`config.mk`:
```
export PLATFORM = ihp-sg13g2
export DESIGN_NAME = im_program_loader_flat
export DESIGN_NICKNAME = d
export VERILOG_FILES = /design/src/rtl/im_program_loader_pkg.sv /design/src/rtl/im_program_loader_if.sv /design/src/rtl/im_program_loader.sv /design/src/flat_wrapper.sv
export SDC_FILE = /design/constraint.sdc
export NUM_CORES = 1
export LEC_CHECK = 0
export BUFFER_PORTS_ARGS = -buffer_cell sg13g2_buf_2
export CAP_MARGIN = 20
export CORE_MARGIN = 20
export CORE_UTILIZATION = 50
export CTS_CLUSTER_SIZE = 4
export DETAILED_ROUTE_END_ITERATION = 7
export GPL_TIMING_DRIVEN = 0
export MAX_ROUTING_LAYER = Metal4
export PLACE_DENSITY_LB_ADDON = 0.05
export SLEW_MARGIN = 5
export SYNTH_ARGS = -nofsm -noshare
export SYNTH_HDL_FRONTEND = slang
export SYNTH_SLANG_ARGS = --single-unit
```
`constraint.sdc`:
```
create_clock -name clk -period 1.5 [get_ports clk]
set_input_delay 0.45 -clock clk [delete_from_list [all_inputs] [get_ports clk]]
set_output_delay 0.45 -clock clk [all_outputs]
set_load 0.05 [all_outputs]
```
`src/rtl/im_program_loader_pkg.sv`:
```
// Shared constants and state encoding for the instruction-memory program loader.
package im_loader_pkg;

  localparam int DEF_ADDR_W  = 7;
  localparam int DEF_INSTR_W = 15;
  localparam int DEF_DEPTH   = 128;
  localparam int OPCODE_W    = 7;
  localparam int LIT_W       = 8;

  typedef enum logic [2:0] {
    IDLE  = 3'd0,
    LEN   = 3'd1,
    HI    = 3'd2,
    LO    = 3'd3,
    WRITE = 3'd4,
    CHK   = 3'd5,
    DONE  = 3'd6,
    ERR   = 3'd7
  } loader_state_e;

endpackage

```
`src/rtl/im_program_loader_if.sv`:
```
// Byte-stream input, IM write port and CPU status signals of the program loader.
interface im_program_loader_if
  import im_loader_pkg::*;
#(
  parameter int ADDR_W  = DEF_ADDR_W,
  parameter int INSTR_W = DEF_INSTR_W
);

  logic               start;
  logic               in_valid;
  logic [7:0]         in_data;
  logic               in_ready;
  logic               im_we;
  logic [ADDR_W-1:0]  im_addr;
  logic [INSTR_W-1:0] im_wdata;
  logic               cpu_hold;
  logic               load_done;
  logic               load_err;
  logic [7:0]         word_count;

  modport slave (
    input  start, in_valid, in_data,
    output in_ready, im_we, im_addr, im_wdata, cpu_hold, load_done, load_err, word_count
  );

  modport master (
    output start, in_valid, in_data,
    input  in_ready, im_we, im_addr, im_wdata, cpu_hold, load_done, load_err, word_count
  );

endinterface

```
`src/rtl/im_program_loader.sv`:
```
// Assembles LEN/(HI,LO)* byte streams into 15-bit IM words and holds the CPU until done.
// Define LOADER_CHECKSUM_EN to require a trailing XOR checksum byte per session.
module im_program_loader
  import im_loader_pkg::*;
#(
  parameter int ADDR_W  = DEF_ADDR_W,
  parameter int INSTR_W = DEF_INSTR_W,
  parameter int DEPTH   = DEF_DEPTH
) (
  input  logic              clk,
  input  logic              rst_n,
  im_program_loader_if.slave bus
);

  localparam logic [2:0] S_IDLE  = IDLE;
  localparam logic [2:0] S_LEN   = LEN;
  localparam logic [2:0] S_HI    = HI;
  localparam logic [2:0] S_LO    = LO;
  localparam logic [2:0] S_WRITE = WRITE;
  localparam logic [2:0] S_CHK   = CHK;
  localparam logic [2:0] S_DONE  = DONE;
  localparam logic [2:0] S_ERR   = ERR;

  logic [2:0]          state;
  logic [7:0]          n_words;
  logic [OPCODE_W-1:0] opcode;
  logic [7:0]          word_count;
  logic [ADDR_W-1:0]   im_addr;
  logic [INSTR_W-1:0]  im_wdata;
  logic                cpu_hold;
  logic                load_done;
  logic                load_err;
  logic                in_ready;
  logic                take;
  logic [7:0]          next_count;
`ifdef LOADER_CHECKSUM_EN
  logic [7:0]          chk_acc;
`endif

  always_comb begin
    in_ready = 1'b0;
    case (state)
      S_LEN, S_HI, S_LO: in_ready = 1'b1;
`ifdef LOADER_CHECKSUM_EN
      S_CHK:             in_ready = 1'b1;
`endif
      default:           in_ready = 1'b0;
    endcase
  end

  assign take       = in_ready && bus.in_valid;
  assign next_count = word_count + 8'd1;

  always_ff @(posedge clk or negedge rst_n) begin
    if (!rst_n) begin
      state      <= S_IDLE;
      n_words    <= '0;
      opcode     <= '0;
      word_count <= '0;
      im_addr    <= '0;
      im_wdata   <= '0;
      cpu_hold   <= 1'b1;
      load_done  <= 1'b0;
      load_err   <= 1'b0;
`ifdef LOADER_CHECKSUM_EN
      chk_acc    <= '0;
`endif
    end else begin
      case (state)
        S_IDLE, S_DONE, S_ERR: begin
          if (bus.start) begin
            state      <= S_LEN;
            word_count <= '0;
            load_done  <= 1'b0;
            load_err   <= 1'b0;
            cpu_hold   <= 1'b1;
`ifdef LOADER_CHECKSUM_EN
            chk_acc    <= '0;
`endif
          end
        end
        S_LEN: begin
          if (take) begin
            if (bus.in_data == 8'd0) begin
`ifdef LOADER_CHECKSUM_EN
              state     <= S_CHK;
`else
              state     <= S_DONE;
              load_done <= 1'b1;
              cpu_hold  <= 1'b0;
`endif
            end else if ({1'b0, bus.in_data} > 9'(DEPTH)) begin
              state    <= S_ERR;
              load_err <= 1'b1;
            end else begin
              n_words <= bus.in_data;
              state   <= S_HI;
            end
          end
        end
        S_HI: begin
          if (take) begin
            if (bus.in_data[7]) begin
              state    <= S_ERR;
              load_err <= 1'b1;
            end else begin
              opcode <= bus.in_data[OPCODE_W-1:0];
              state  <= S_LO;
`ifdef LOADER_CHECKSUM_EN
              chk_acc <= chk_acc ^ bus.in_data;
`endif
            end
          end
        end
        S_LO: begin
          // Address and data are registered here so they stay stable after the write pulse.
          if (take) begin
            im_addr  <= word_count[ADDR_W-1:0];
            im_wdata <= INSTR_W'({opcode, bus.in_data[LIT_W-1:0]});
            state    <= S_WRITE;
`ifdef LOADER_CHECKSUM_EN
            chk_acc  <= chk_acc ^ bus.in_data;
`endif
          end
        end
        S_WRITE: begin
          word_count <= next_count;
          if (next_count == n_words) begin
`ifdef LOADER_CHECKSUM_EN
            state     <= S_CHK;
`else
            state     <= S_DONE;
            load_done <= 1'b1;
            cpu_hold  <= 1'b0;
`endif
          end else begin
            state <= S_HI;
          end
        end
`ifdef LOADER_CHECKSUM_EN
        S_CHK: begin
          if (take) begin
            if (bus.in_data == chk_acc) begin
              state     <= S_DONE;
              load_done <= 1'b1;
              cpu_hold  <= 1'b0;
            end else begin
              state    <= S_ERR;
              load_err <= 1'b1;
            end
          end
        end
`endif
        default: state <= S_IDLE;
      endcase
    end
  end

  assign bus.in_ready   = in_ready;
  assign bus.im_we      = (state == S_WRITE);
  assign bus.im_addr    = im_addr;
  assign bus.im_wdata   = im_wdata;
  assign bus.cpu_hold   = cpu_hold;
  assign bus.load_done  = load_done;
  assign bus.load_err   = load_err;
  assign bus.word_count = word_count;

endmodule

```
`src/flat_wrapper.sv`:
```
// flat-port wrapper written by rule: the top's interface ports become plain ports
module im_program_loader_flat import im_loader_pkg::*;
#(
  parameter int ADDR_W  = DEF_ADDR_W,
  parameter int INSTR_W = DEF_INSTR_W,
  parameter int DEPTH   = DEF_DEPTH
)
  (clk, rst_n, bus_start, bus_in_valid, bus_in_data, bus_in_ready, bus_im_we, bus_im_addr, bus_im_wdata, bus_cpu_hold, bus_load_done, bus_load_err, bus_word_count);
  im_program_loader_if #(.ADDR_W(ADDR_W), .INSTR_W(INSTR_W)) bus_i ();
  input  logic clk;
  input  logic rst_n;
  input wire logic [$bits(bus_i.start)-1:0] bus_start;
  input wire logic [$bits(bus_i.in_valid)-1:0] bus_in_valid;
  input wire logic [$bits(bus_i.in_data)-1:0] bus_in_data;
  output wire logic [$bits(bus_i.in_ready)-1:0] bus_in_ready;
  output wire logic [$bits(bus_i.im_we)-1:0] bus_im_we;
  output wire logic [$bits(bus_i.im_addr)-1:0] bus_im_addr;
  output wire logic [$bits(bus_i.im_wdata)-1:0] bus_im_wdata;
  output wire logic [$bits(bus_i.cpu_hold)-1:0] bus_cpu_hold;
  output wire logic [$bits(bus_i.load_done)-1:0] bus_load_done;
  output wire logic [$bits(bus_i.load_err)-1:0] bus_load_err;
  output wire logic [$bits(bus_i.word_count)-1:0] bus_word_count;
  assign bus_i.start = bus_start;
  assign bus_i.in_valid = bus_in_valid;
  assign bus_i.in_data = bus_in_data;
  assign bus_in_ready = bus_i.in_ready;
  assign bus_im_we = bus_i.im_we;
  assign bus_im_addr = bus_i.im_addr;
  assign bus_im_wdata = bus_i.im_wdata;
  assign bus_cpu_hold = bus_i.cpu_hold;
  assign bus_load_done = bus_i.load_done;
  assign bus_load_err = bus_i.load_err;
  assign bus_word_count = bus_i.word_count;
  im_program_loader #(.ADDR_W(ADDR_W), .INSTR_W(INSTR_W), .DEPTH(DEPTH)) u_core (.clk(clk), .rst_n(rst_n), .bus(bus_i));
endmodule
```
-- After elaboration in Yosys (flattened, before gate mapping)
Index checks and enable logic that the tools add are counted.
W data, S select, Z words.
- logic and storage cells: 73
- register bits after elaboration: 51
- reductions and logical operators: 15
- bitwise logic cells: 3
- magnitude comparators: 1
- muxes and demuxes: 28
- add/subtract/negate cells: 1
- eq/ne operators: 16
- operators with widths (cell ; count):
    $mux W3 ; 8
    $pmux W8 S2 ; 1
    $pmux W3 S5 ; 1
    $mux W1 ; 14
    $ne A2 B1 Y1 const B ; 6
    $eq A3 B3 Y1 const B ; 3
    $pmux W1 S3 ; 3
    $add A8 B1 Y8 const B ; 1
    $eq A8 B8 Y1 ; 1
    $gt A8 B8 Y1 const B ; 1
    $logic_not A8 Y1 ; 1
    $mux W8 ; 1
    $reduce_and A4 Y1 ; 2
    $reduce_and A7 Y1 ; 1
    $eq A3 B2 Y1 const B ; 2
    $ne A2 B2 Y1 const B ; 3
    $reduce_bool A3 Y1 ; 2
    $reduce_or A3 Y1 ; 2
    $reduce_and A5 Y1 ; 1
    $reduce_and A2 Y1 ; 2
    $eq A3 B1 Y1 const B ; 1
    $logic_not A3 Y1 ; 1
    $not A1 Y1 ; 3
    $reduce_and A3 Y1 ; 1
    other kinds (2) ; 2

-- Depth between registers and ports, before layout
Gate-level depths: netlist (run 1).
- depth in word-level cells: 6
- mapped depth: 7
- gate-level depth less buffers: 6

-- Worst setup path after synthesis (run 1)
OpenSTA, ideal clock, no wires.
- path kind: reg2reg
- start point: reg u_core.word_count[1] (netlist: u_core.bus.word_count[1])
- end point: reg u_core.cpu_hold (netlist: u_core.bus.cpu_hold)
- slack: 0.166 ns
- stages on the path, launching flop included: 8
- arrival: 1.205 ns
- buffers on the path: 1
- path through: dfrbpq_1 > and3_1 > buf_8 > nand3_1 > mux2_1 > o21ai_1 > o21ai_1 > nand3_1
- word-level cells in the longest chain between the ends: 4
- ends and longest elaborated chain (element ; line ; text):
    start: declaration ; im_program_loader.sv:27 ; logic [7:0] word_count;
    start signal: assignment ; im_program_loader.sv:127 ; word_count <= next_count;
    $add A8 B1 Y8 ; im_program_loader.sv:52 ; assign next_count = word_count + 8'd1;
    $eq A8 B8 Y1 ; im_program_loader.sv:128 ; if (next_count == n_words) begin
    $ne A2 B1 Y1 (no line) ; -- ;
    $reduce_and A5 Y1 (no line) ; -- ;
    end signal: assignment ; im_program_loader.sv:62 ; cpu_hold <= 1'b1;
    end signal: assignment ; im_program_loader.sv:76 ; cpu_hold <= 1'b1;
    end signal: assignment ; im_program_loader.sv:134 ; cpu_hold <= 1'b0;
    end: declaration ; im_program_loader.sv:30 ; logic cpu_hold;
No other way between the ends.
A chain may end at the register's enable or synchronous reset.

-- Worst setup path in the final report (run 1)
- start point: reg u_core.word_count[2] (netlist: u_core.bus.word_count[2])
- end point: reg u_core.cpu_hold (netlist: u_core.bus.cpu_hold)
The elaborated chain is that of the path after synthesis.

==> results.md, run 1 <==
* DRC Markers at 0
* Cell Area, Synth at 4540 um^2
* Lkg Pwr at 0.239 uW
* Area leader, netlist: dfrbpq_1
* Top-count cell post-synth: dfrbpq_1
* Max cap viols at 0
* Starting density of the core at 0.526
* I/O pins at 47
* Clock power share at 0.101
* Final Wtd Congestion at 0.650
* Average via count per standard cell at 6.03
* Fin. Hold Viols at 0
* CP cell instances: and3_1, buf_8, buf_2, and3_2, or4_2, nand3_1, o21ai_1, buf_2, nand3_1
* Initial antenna violation count at 0
* Die height at 135 um
* Number of global-route vias before repair at 1,972
* Library cells used by synthesis at 33
* Switching Fraction at 0.308
* Yosys warning count at 1
* DR WL/cell at 26.1 um
* Sequential share of power at 0.549
* Fin util at 0.616
* ANT nets after route at 0
* Count of final setup violators at 0
* # diodes at 0
* Global-route wire length before repair at 12,600 um
* FMAX at 704 MHz
* Cell row count at 24
* Grt ovf at 0
* Top-area cell type share of the netlist area at 0.551
* Post-Synthesis Cells at 228
* Slowest cell on the critical path: dfrbpq_1
* Worst endpoint required time at 1.61 ns
* H-tree depth at 3
* Arr. time, crit path at 1.53 ns
* Crit path largest cell delay at 0.25 ns
* Status: finished clean
* Final cell count without fillers at 311
* Root Buffer: buf_4
* Layout area overhead at 17.0%
* CTS buffer count at 9
* TritonCTS clock tree: built
* Switch Pwr at 1570 uW
* Seq/Total Area, Yosys at 0.551
* CTS Buffer Depth at 2
* Post-DP HPWL at 6220 um
* First-pass detailed-route iteration total at 4
* Top post-synthesis cells by area: dfrbpq_1, mux2_1, o21ai_1
* Synthesized flop and latch total at 51
* Worst-path fanout max at 8
* Post-synth top cells: dfrbpq_1, mux2_1, nor2_1, o21ai_1, nand2_1
* Crit Path Category: reg2reg
* Comb pwr share at 0.350
* Pins Over Slew Limit at 0
* Filler cells at 442
* Cell family with most CP delay: simple AND/OR/NAND/NOR gates
* Avg Cell Area, Syn at 19.9 um^2
* CTS clk-pin slew, worst paths at 0.05 ns
* Largest net degree at the start of global routing at 9
* First DRT Iteration DRCs at 110
* Pwr/cell area at 960 nW/um^2
* Hold Crit Class: reg2reg
* Skew final at 0.00643 ns
* PortBufs at 45
* Overall Global Routing Usage at 0.0878
* Peak supply drop at 0.0115 V
* Syn Nets at 240
* Worst setup SP type: register
* Tapcell Cnt at 0
* Max transition margin at 0.901
* Final Hold Slack at 0.315 ns
* Worst-Margin Slew at 0.248 ns
* Post-CTS Hold Buffers at 0
* Max-fanout violation count at 0
* Minimum clock period at 1.42 ns
* Core ar. at 8620 um^2
* Final setup TNS at 0 ns
* Vias at 1,874
* Crit share post-route at 0.947
* Synth Flop Type: dfrbpq_1
* Total Wirelength at 8100 um
* Die area at 18,300 um^2
* Dpl cells at 290
* Pint at 3530 uW
* Die W at 135 um
* Worst path bufs/invs at 3
* Share of post-route cells with drive strength above 1 at 0.244
* Worst-Skew Late Latency at 0.23 ns
* CTS sink count at 51
* CP endpoint kind: register
* Nets at 320
flip-flops by register name, indices dropped and copies added, names as in the netlist:
name,flops
u_core.bus.im_wdata,15
u_core.bus.word_count,8
u_core.n_words,8
u_core.bus.im_addr,7
u_core.opcode,7
u_core.state,3
u_core.bus.cpu_hold,1
u_core.bus.load_done,1
u_core.bus.load_err,1
routing by layer:
layer   wire length [um]  vias up  global-route usage
Metal5                 0        -                   -
Metal4               112        0                   0
Metal3              3830       22               0.105
Metal2              4160      834               0.153
Metal1                 -     1018                   -
repair_timing:
| action | 4_1_cts | 5_1_grt |
|---|---|---|
| gates resized for setup | 4 | 6 |
| setup buffers | 1 | 6 |
| setup endpoints to repair | 9 | 8 |
| pin swaps | 1 | 3 |
per-stage QoR:
step / cell area (um^2) / worst slack [ns] / total power [uW]
after floorplan: 4540 / 0.166 / 4080
after global placement: 4950 / -0.0634 / 4530
after detailed placement: 5070 / -0.187 / 4590
after CTS: 5250 / -0.0158 / 5110
after global routing: 5310 / -0.0115 / 5350
final: 5310 / 0.0799 / 5100
cell families after synthesis:
family | share of synthesized area
flip-flops | 0.551
XOR/XNOR | 0.0224
AO/OA/AOI/OAI | 0.0927
AND/OR/NAND/NOR | 0.137
buffers and inverters | 0.0408
multiplexers | 0.156
cell usage in the layout (no fill, tap or decap), types with 10 or more instances in the layout:
| cell type | instances |
|---|---|
| dfrbpq_1 | 49 |
| inv_1 | 15 |
| o21ai_1 | 17 |
| nand2_1 | 11 |
| a21oi_1 | 11 |
| buf_2 | 51 |
| mux2_1 | 38 |
| buf_1 | 23 |
| nand3_1 | 10 |
| buf_4 | 12 |
| nor2_1 | 16 |
layout make-up:
class / count / area (um^2) / share of cell area
flip-flops and latches: 51 / 2500 / 0.471
multi-input cells: 156 / 1860 / 0.351
repair buffers: 69 / 597 / 0.112
clock buffers: 9 / 131 / 0.0246
plain buffers: 10 / 123 / 0.0232
inverters: 11 / 65.3 / 0.0123
clock inverters: 5 / 27.2 / 0.00513
power groups by stage:
stage	Clock, uW	Combinational [uW]	Sequential, uW
global placement	0	1700	2830
finish	515	1780	2800
floorplan	0	858	3220
global route	580	1930	2840
CTS	531	1780	2800
detailed placement	0	1780	2810
worst min-delay path, stage by stage (launching register included):
cell and delay [ns]:
dfrbpq_1 0.19, nand2_1 0.03, nand3_1 0.06
final timing paths:
check / to / cells after the start / startpoint / slack, ns
min in group asynchronous: u_core.opcode[1]$_DFFE_PN0P_ / 2 / rst_n / 0.52
max: u_core.bus.cpu_hold$_DFFE_PN1P_ / 9 / u_core.bus.word_count[2]$_DFFE_PN0P_ / 0.08
min reg2reg: u_core.bus.cpu_hold$_DFFE_PN1P_ / 2 / u_core.bus.cpu_hold$_DFFE_PN1P_ / 0.31
max reg2reg: u_core.bus.cpu_hold$_DFFE_PN1P_ / 9 / u_core.bus.word_count[2]$_DFFE_PN0P_ / 0.08
max in group asynchronous: u_core.n_words[3]$_DFFE_PN0P_ / 4 / rst_n / 0.43
min: u_core.bus.cpu_hold$_DFFE_PN1P_ / 2 / u_core.bus.cpu_hold$_DFFE_PN1P_ / 0.31
No activity file was read; power rests on OpenSTA's default activity.
==> run 2, diff against run 1 <==
==> constraint.sdc (replaced) <==
create_clock -name clk -period 1.5 [get_ports clk]
set_input_delay 0.3 -clock clk [delete_from_list [all_inputs] [get_ports clk]]
set_output_delay 0.3 -clock clk [all_outputs]
set_load 0.05 [all_outputs]
==> run 2 against run 1 <==
Against the previous run:
- final area shrank 0.72%
- worst hold slack lost 0.033 ns
- non-clock buffer count is 4 lower
- cell count fell by 1.3%
- setup slack gained 0.0073 ns
- largest cell class unchanged
- critical endpoint unchanged
- clock power barely moved
- sequential cell count unchanged
- global-route usage is the same
==> results.md, run 2 (synthesis results as in run 1) <==
* Status: finished clean (unchanged)
* Worst-Skew Late Latency at 0.23 ns (about the same)
* Lkg Pwr at 0.242 uW (was 0.239 uW)
* Largest net degree at the start of global routing at 9 (unchanged)
* Nets at 316 (was 320)
* Root Buffer: buf_4 (unchanged)
* Fin util at 0.611 (was 0.616)
* Commonest non-fill, non-tap cell in the layout: buf_2 (unchanged)
* Worst setup SP type: register (unchanged)
* DR WL/cell at 26.1 um (about the same)
* Pins Over Slew Limit at 0 (unchanged)
* Worst-path fanout max at 8 (unchanged)
* Layout area overhead at 16.1% (was 17.0%)
* Max cap viols at 0 (unchanged)
* CTS sink count at 51 (unchanged)
* Hold Crit Class: in2reg (was reg2reg)
* Max transition margin at 0.901 (about the same)
* DR top layer: Metal4 (unchanged)
* Max reg flops at 15 (unchanged)
* Number of global-route vias before repair at 1,972 (unchanged)
* Starting density of the core at 0.526 (unchanged)
* Tapcell Cnt at 0 (unchanged)
* Metal3 routed WL at 3820 um (was 3830 um)
* Peak supply drop at 0.0115 V (about the same)
* Die height at 135 um (unchanged)
* Critical R2R Launch: u_core.bus.word_count[2]$_DFFE_PN0P_ (unchanged)
* Largest registers: u_core.bus.im_wdata x15, u_core.bus.word_count x8, u_core.n_words x8 (unchanged)
* First-pass detailed-route iteration total at 4 (unchanged)
* ANT nets after route at 0 (unchanged)
* DRC Markers at 0 (unchanged)
* Post-DP HPWL at 6220 um (unchanged)
* Post-placement cell area at 5070 um^2 (unchanged)
* Max-fanout violation count at 0 (unchanged)
* WL Metal4 at 152 um (was 112 um)
* Fin area at 5270 um^2 (was 5310 um^2)
* Worst R2R Path Depth at 9 (unchanged)
* Die W at 135 um (unchanged)
* Global-route wire length before repair at 12,600 um (unchanged)
* Final Wtd Congestion at 0.650 (unchanged)
* R2R Setup Slk at 0.09 ns (was 0.08 ns)
* Worst endpoint required time at 1.61 ns (about the same)
* Fin. Hold Viols at 0 (unchanged)
* Crit share post-route at 0.942 (was 0.947)
* I/O pins at 47 (unchanged)
* CTS Buffer Depth at 2 (unchanged)
* Most frequent cells in the layout: buf_2, dfrbpq_1, mux2_1 (unchanged)
* CTS buffer count at 9 (unchanged)
* Worst-Margin Slew at 0.248 ns (about the same)
* Final Hold Slack at 0.282 ns (was 0.315 ns)
* Biggest register: u_core.bus.im_wdata (unchanged)
* # diodes at 0 (unchanged)
* Skew final at 0.00760 ns (was 0.00643 ns)
* Final setup TNS at 0 ns (unchanged)
* Vias at 1,875 (was 1,874)
* Minimum clock period at 1.41 ns (was 1.42 ns)
* Grt ovf at 0 (unchanged)
* Die area at 18,300 um^2 (unchanged)
* CP endpoint kind: register (unchanged)
* H-tree depth at 3 (unchanged)
* Post-CTS Hold Buffers at 0 (unchanged)
* Count of final setup violators at 0 (unchanged)
* Wl on Metal2 at 4050 um (was 4160 um)
* PortBufs at 45 (unchanged)
* Worst Setup EP: u_core.bus.cpu_hold$_DFFE_PN1P_ (unchanged)
* Cell row count at 24 (unchanged)
* First DRT Iteration DRCs at 81 (was 110)
* R2r endpoint: u_core.bus.cpu_hold$_DFFE_PN1P_ (unchanged)
* Pwr/cell area at 963 nW/um^2 (was 960 nW/um^2)
* Core ar. at 8620 um^2 (unchanged)
* Initial antenna violation count at 0 (unchanged)
* Dpl cells at 290 (unchanged)
* TritonCTS clock tree: built (unchanged)
* CTS clk-pin slew, worst paths at 0.05 ns (about the same)
* Overall Global Routing Usage at 0.0878 (unchanged)
* Share of post-route cells with drive strength above 1 at 0.241 (was 0.244)
* Final cell count without fillers at 307 (was 311)
* Crit. Startpoint: u_core.bus.word_count[2]$_DFFE_PN0P_ (unchanged)
* Average via count per standard cell at 6.11 (was 6.03)
* Crit Path Category: reg2reg (unchanged)
* FMAX at 708 MHz (was 704 MHz)
* Total Wirelength at 8030 um (was 8100 um)
* Arr. time, crit path at 1.52 ns (was 1.53 ns)
## run 2: layout make-up
class                   instances  area, um^2
flip-flops and latches         51        2500
clock inverters                 5        27.2
inverters                      11        61.7
multi-input cells             156        1860
clock buffers                   9         131
repair buffers                 65         566
plain buffers                  10         123
fillers                       438        3350
## run 2: worst max-delay path, stage by stage (launching register included)
cell      delay (ns)
dfrbpq_1        0.25
and3_1          0.17
buf_8           0.08
buf_2           0.11
and3_2          0.19
or4_2           0.11
nand3_1         0.08
o21ai_1         0.12
buf_2           0.12
nand3_1         0.08
## run 2: how the worst min path moves through the flow
stage,startpoint,end,slack [ns],cells past startpoint
global placement,u_core.bus.load_done$_DFFE_PN0P_,u_core.bus.load_done$_DFFE_PN0P_,0.31,2
CTS,bus_in_data[0],u_core.n_words[0]$_DFFE_PN0P_,0.27,2
floorplan,u_core.bus.cpu_hold$_DFFE_PN1P_,u_core.bus.cpu_hold$_DFFE_PN1P_,0.28,2
global route,bus_in_data[0],u_core.bus.im_wdata[0]$_DFFE_PN0P_,0.26,2
finish,bus_in_data[6],u_core.n_words[6]$_DFFE_PN0P_,0.28,2
detailed placement,u_core.opcode[6]$_DFFE_PN0P_,u_core.bus.im_wdata[14]$_DFFE_PN0P_,0.31,1
## run 2: power by group
part / switching, uW / internal, uW
registers: 237 / 2560
logic: 1040 / 721
clock network: 284 / 231
total: 1560 / 3510
## run 2: metal layers
metal | GRT usage | up-vias
Metal5 | - | -
Metal4 | 0 | 0
Metal3 | 0.105 | 33
Metal2 | 0.153 | 832
Metal1 | - | 1010
## run 2: timing repair
| action | 4_1_cts | 5_1_grt |
|---|---|---|
| cloned | 0 | 0 |
| endpoints found under the setup margin | 8 | 14 |
| setup buffers | 1 | 2 |
| resized for setup | 1 | 6 |
| pin swaps | 1 | 2 |
## run 2: through the flow
step           worst slack (ns)  total power (uW)
6_report                 0.0873              5070
5_1_grt                 -0.0115              5330
4_1_cts                0.000807              5100
3_5_place_dp            -0.0718              4590
3_3_place_gp             0.0866              4530
2_1_floorplan             0.166              4080
==> run 3, diff against run 2 <==
SKIP_CTS_REPAIR_TIMING = 1   (was not set)
clock period = 1.6 ns   (was 1.5 ns; I/O delays follow)
==> run 3 against run 2 <==
Against the previous run:
- sequential share of layout area is 0.11 points higher
- fmax is 4.8% lower
- clock power is 6.4% lower
- worst hold slack better by 0.020 ns
- register-to-register slack better by 0.03 ns
- non-clock buffer count is 1 lower
- highest routed layer unchanged
==> results.md, run 3 (synthesis results as in run 1) <==
* Share of post-route cells with drive strength above 1 at 0.229 (was 0.241)
* First DRT Iteration DRCs at 87 (was 81)
* Dpl cells at 290 (unchanged)
* Starting density of the core at 0.526 (unchanged)
* Skew final at 0.00670 ns (was 0.00760 ns)
* Minimum clock period at 1.48 ns (was 1.41 ns)
* H-tree depth at 3 (unchanged)
* Largest net degree at the start of global routing at 9 (unchanged)
* CP endpoint kind: register (unchanged)
* PortBufs at 45 (unchanged)
* Max cap viols at 0 (unchanged)
* Final cell count without fillers at 306 (was 307)
* CP cell instances: inv_1, buf_1, nor3_2, buf_1, buf_1, mux2_1 (was and3_1, buf_8, buf_2, and3_2, or4_2, nand3_1, o21ai_1, buf_2, nand3_1)
* Cell row count at 24 (unchanged)
* # diodes at 0 (unchanged)
* Root Buffer: buf_4 (unchanged)
* Average via count per standard cell at 6.09 (was 6.11)
* Fin. Hold Viols at 0 (unchanged)
* Setup WS pre-CTS at 0.0282 ns (was -0.0718 ns)
* Fin worst setup slack at 0.116 ns (was 0.0873 ns)
* First-pass detailed-route iteration total at 4 (unchanged)
* Pins Over Slew Limit at 0 (unchanged)
* Die height at 135 um (unchanged)
* Hold Crit Class: in2reg (unchanged)
* Cell mode on critical path: buf_1
* Layout area overhead at 15.7% (was 16.1%)
* Worst setup SP type: register (unchanged)
* Die area at 18,300 um^2 (unchanged)
* Peak supply drop at 0.0108 V (was 0.0115 V)
* Max transition margin at 0.893 (was 0.901)
* Lkg Pwr at 0.242 uW (about the same)
* CTS buffer count at 9 (unchanged)
* Grt ovf at 0 (unchanged)
* Cell family with most CP delay: buffers and inverters (was simple AND/OR/NAND/NOR gates)
* Pwr/cell area at 904 nW/um^2 (was 963 nW/um^2)
* Worst-Skew Late Latency at 0.23 ns (about the same)
* ANT nets after route at 0 (unchanged)
* Count of final setup violators at 0 (unchanged)
* RSZ-0062 raised after global routing: false
* Worst path bufs/invs at 4 (was 3)
* FMAX at 674 MHz (was 708 MHz)
* Final setup TNS at 0 ns (unchanged)
* Crit path largest cell delay at 0.27 ns (was 0.25 ns)
* Crit Path Category: reg2reg (unchanged)
* Post-DP HPWL at 6220 um (unchanged)
* Biggest register: u_core.bus.im_wdata (unchanged)
* Crit share post-route at 0.928 (was 0.942)
* Slowest cell on the critical path: buf_1 (was dfrbpq_1)
* Arr. time, crit path at 1.60 ns (was 1.52 ns)
* DR WL/cell at 26.1 um (about the same)
* Vias at 1,863 (was 1,875)
* Nets at 315 (was 316)
* Most frequent cells in the layout: dfrbpq_1, buf_2, mux2_1 (was buf_2, dfrbpq_1, mux2_1)
* Overall Global Routing Usage at 0.0876 (was 0.0878)
* DRC Markers at 0 (unchanged)
* TritonCTS clock tree: built (unchanged)
* CTS sink count at 51 (unchanged)
* Initial antenna violation count at 0 (unchanged)
* CTS Buffer Depth at 2 (unchanged)
* Global-route wire length before repair at 12,600 um (about the same)
* Core ar. at 8620 um^2 (unchanged)
* Largest registers: u_core.bus.im_wdata x15, u_core.bus.word_count x8, u_core.n_words x8 (unchanged)
* Max reg flops at 15 (unchanged)
* Fin area at 5250 um^2 (was 5270 um^2)
* Total Wirelength at 8000 um (was 8030 um)
* Filler cells at 442 (was 438)
* Worst-path fanout max at 8 (unchanged)
* Die W at 135 um (unchanged)
* I/O pins at 47 (unchanged)
* Status: finished clean (unchanged)
* Final Wtd Congestion at 0.650 (unchanged)
* Commonest non-fill, non-tap cell in the layout: dfrbpq_1 (was buf_2)
* Number of global-route vias before repair at 1,964 (was 1,972)
* Worst endpoint required time at 1.72 ns (was 1.61 ns)
* Max-fanout violation count at 0 (unchanged)
* Post-placement cell area at 5070 um^2 (unchanged)
* Worst-Margin Slew at 0.268 ns (was 0.248 ns)
* CTS clk-pin slew, worst paths at 0.05 ns (about the same)
* Tapcell Cnt at 0 (unchanged)
run 3: cell types whose count changed in the layout (fill, tap and decap cells not counted):
cell / delta
dfrbpq_1: +2
buf_4: -1
buf_1: +1
dfrbpq_2: -2
buf_2: -1
run 3: worst paths after layout:
| path | from | end | slack, ns | cells after the start |
|---|---|---|---|---|
| setup reg to reg | u_core.state[1]$_DFFE_PN0P_ | u_core.bus.im_wdata[8]$_DFFE_PN0P_ | 0.12 | 6 |
| hold reg to reg | u_core.bus.cpu_hold$_DFFE_PN1P_ | u_core.bus.cpu_hold$_DFFE_PN1P_ | 0.31 | 2 |
| hold / removal | bus_in_data[4] | u_core.opcode[4]$_DFFE_PN0P_ | 0.30 | 2 |
| setup / recovery | u_core.state[1]$_DFFE_PN0P_ | u_core.bus.im_wdata[8]$_DFFE_PN0P_ | 0.12 | 6 |
| max in group asynchronous | rst_n | u_core.n_words[3]$_DFFE_PN0P_ | 0.66 | 4 |
| min in group asynchronous | rst_n | u_core.opcode[1]$_DFFE_PN0P_ | 0.40 | 2 |
run 3: area by class of cell:
class	count	area, um^2	area share
Clock inverter	5	27.2	0.00518
Buffer	10	123	0.0235
Inverter	11	61.7	0.0118
Multi-Input combinational cell	156	1860	0.354
Sequential cell	51	2500	0.476
Timing Repair Buffer	64	550	0.105
Clock buffer	9	131	0.0249
run 3: stage by stage:
step           hold slack, ns  utilization  power, uW
2_1_floorplan           0.280            -       3820
3_3_place_gp            0.306        0.574       4240
3_5_place_dp            0.308        0.588       4310
4_1_cts                 0.292        0.606       4780
5_1_grt                 0.277        0.609       4990
6_report                0.303        0.609       4750
run 3: report_power, final:
| part | total [uW] | internal, uW | switching, uW |
|---|---|---|---|
| clock network | 482 | 217 | 265 |
| registers | 2620 | 2400 | 221 |
| logic | 1640 | 671 | 974 |
run 3: metal layers:
metal	GRT usage	vias to the layer above	wire length [um]
Metal5	-	-	0
Metal4	0	0	109
Metal3	0.105	19	3800
Metal2	0.152	836	4090
Metal1	-	1008	-
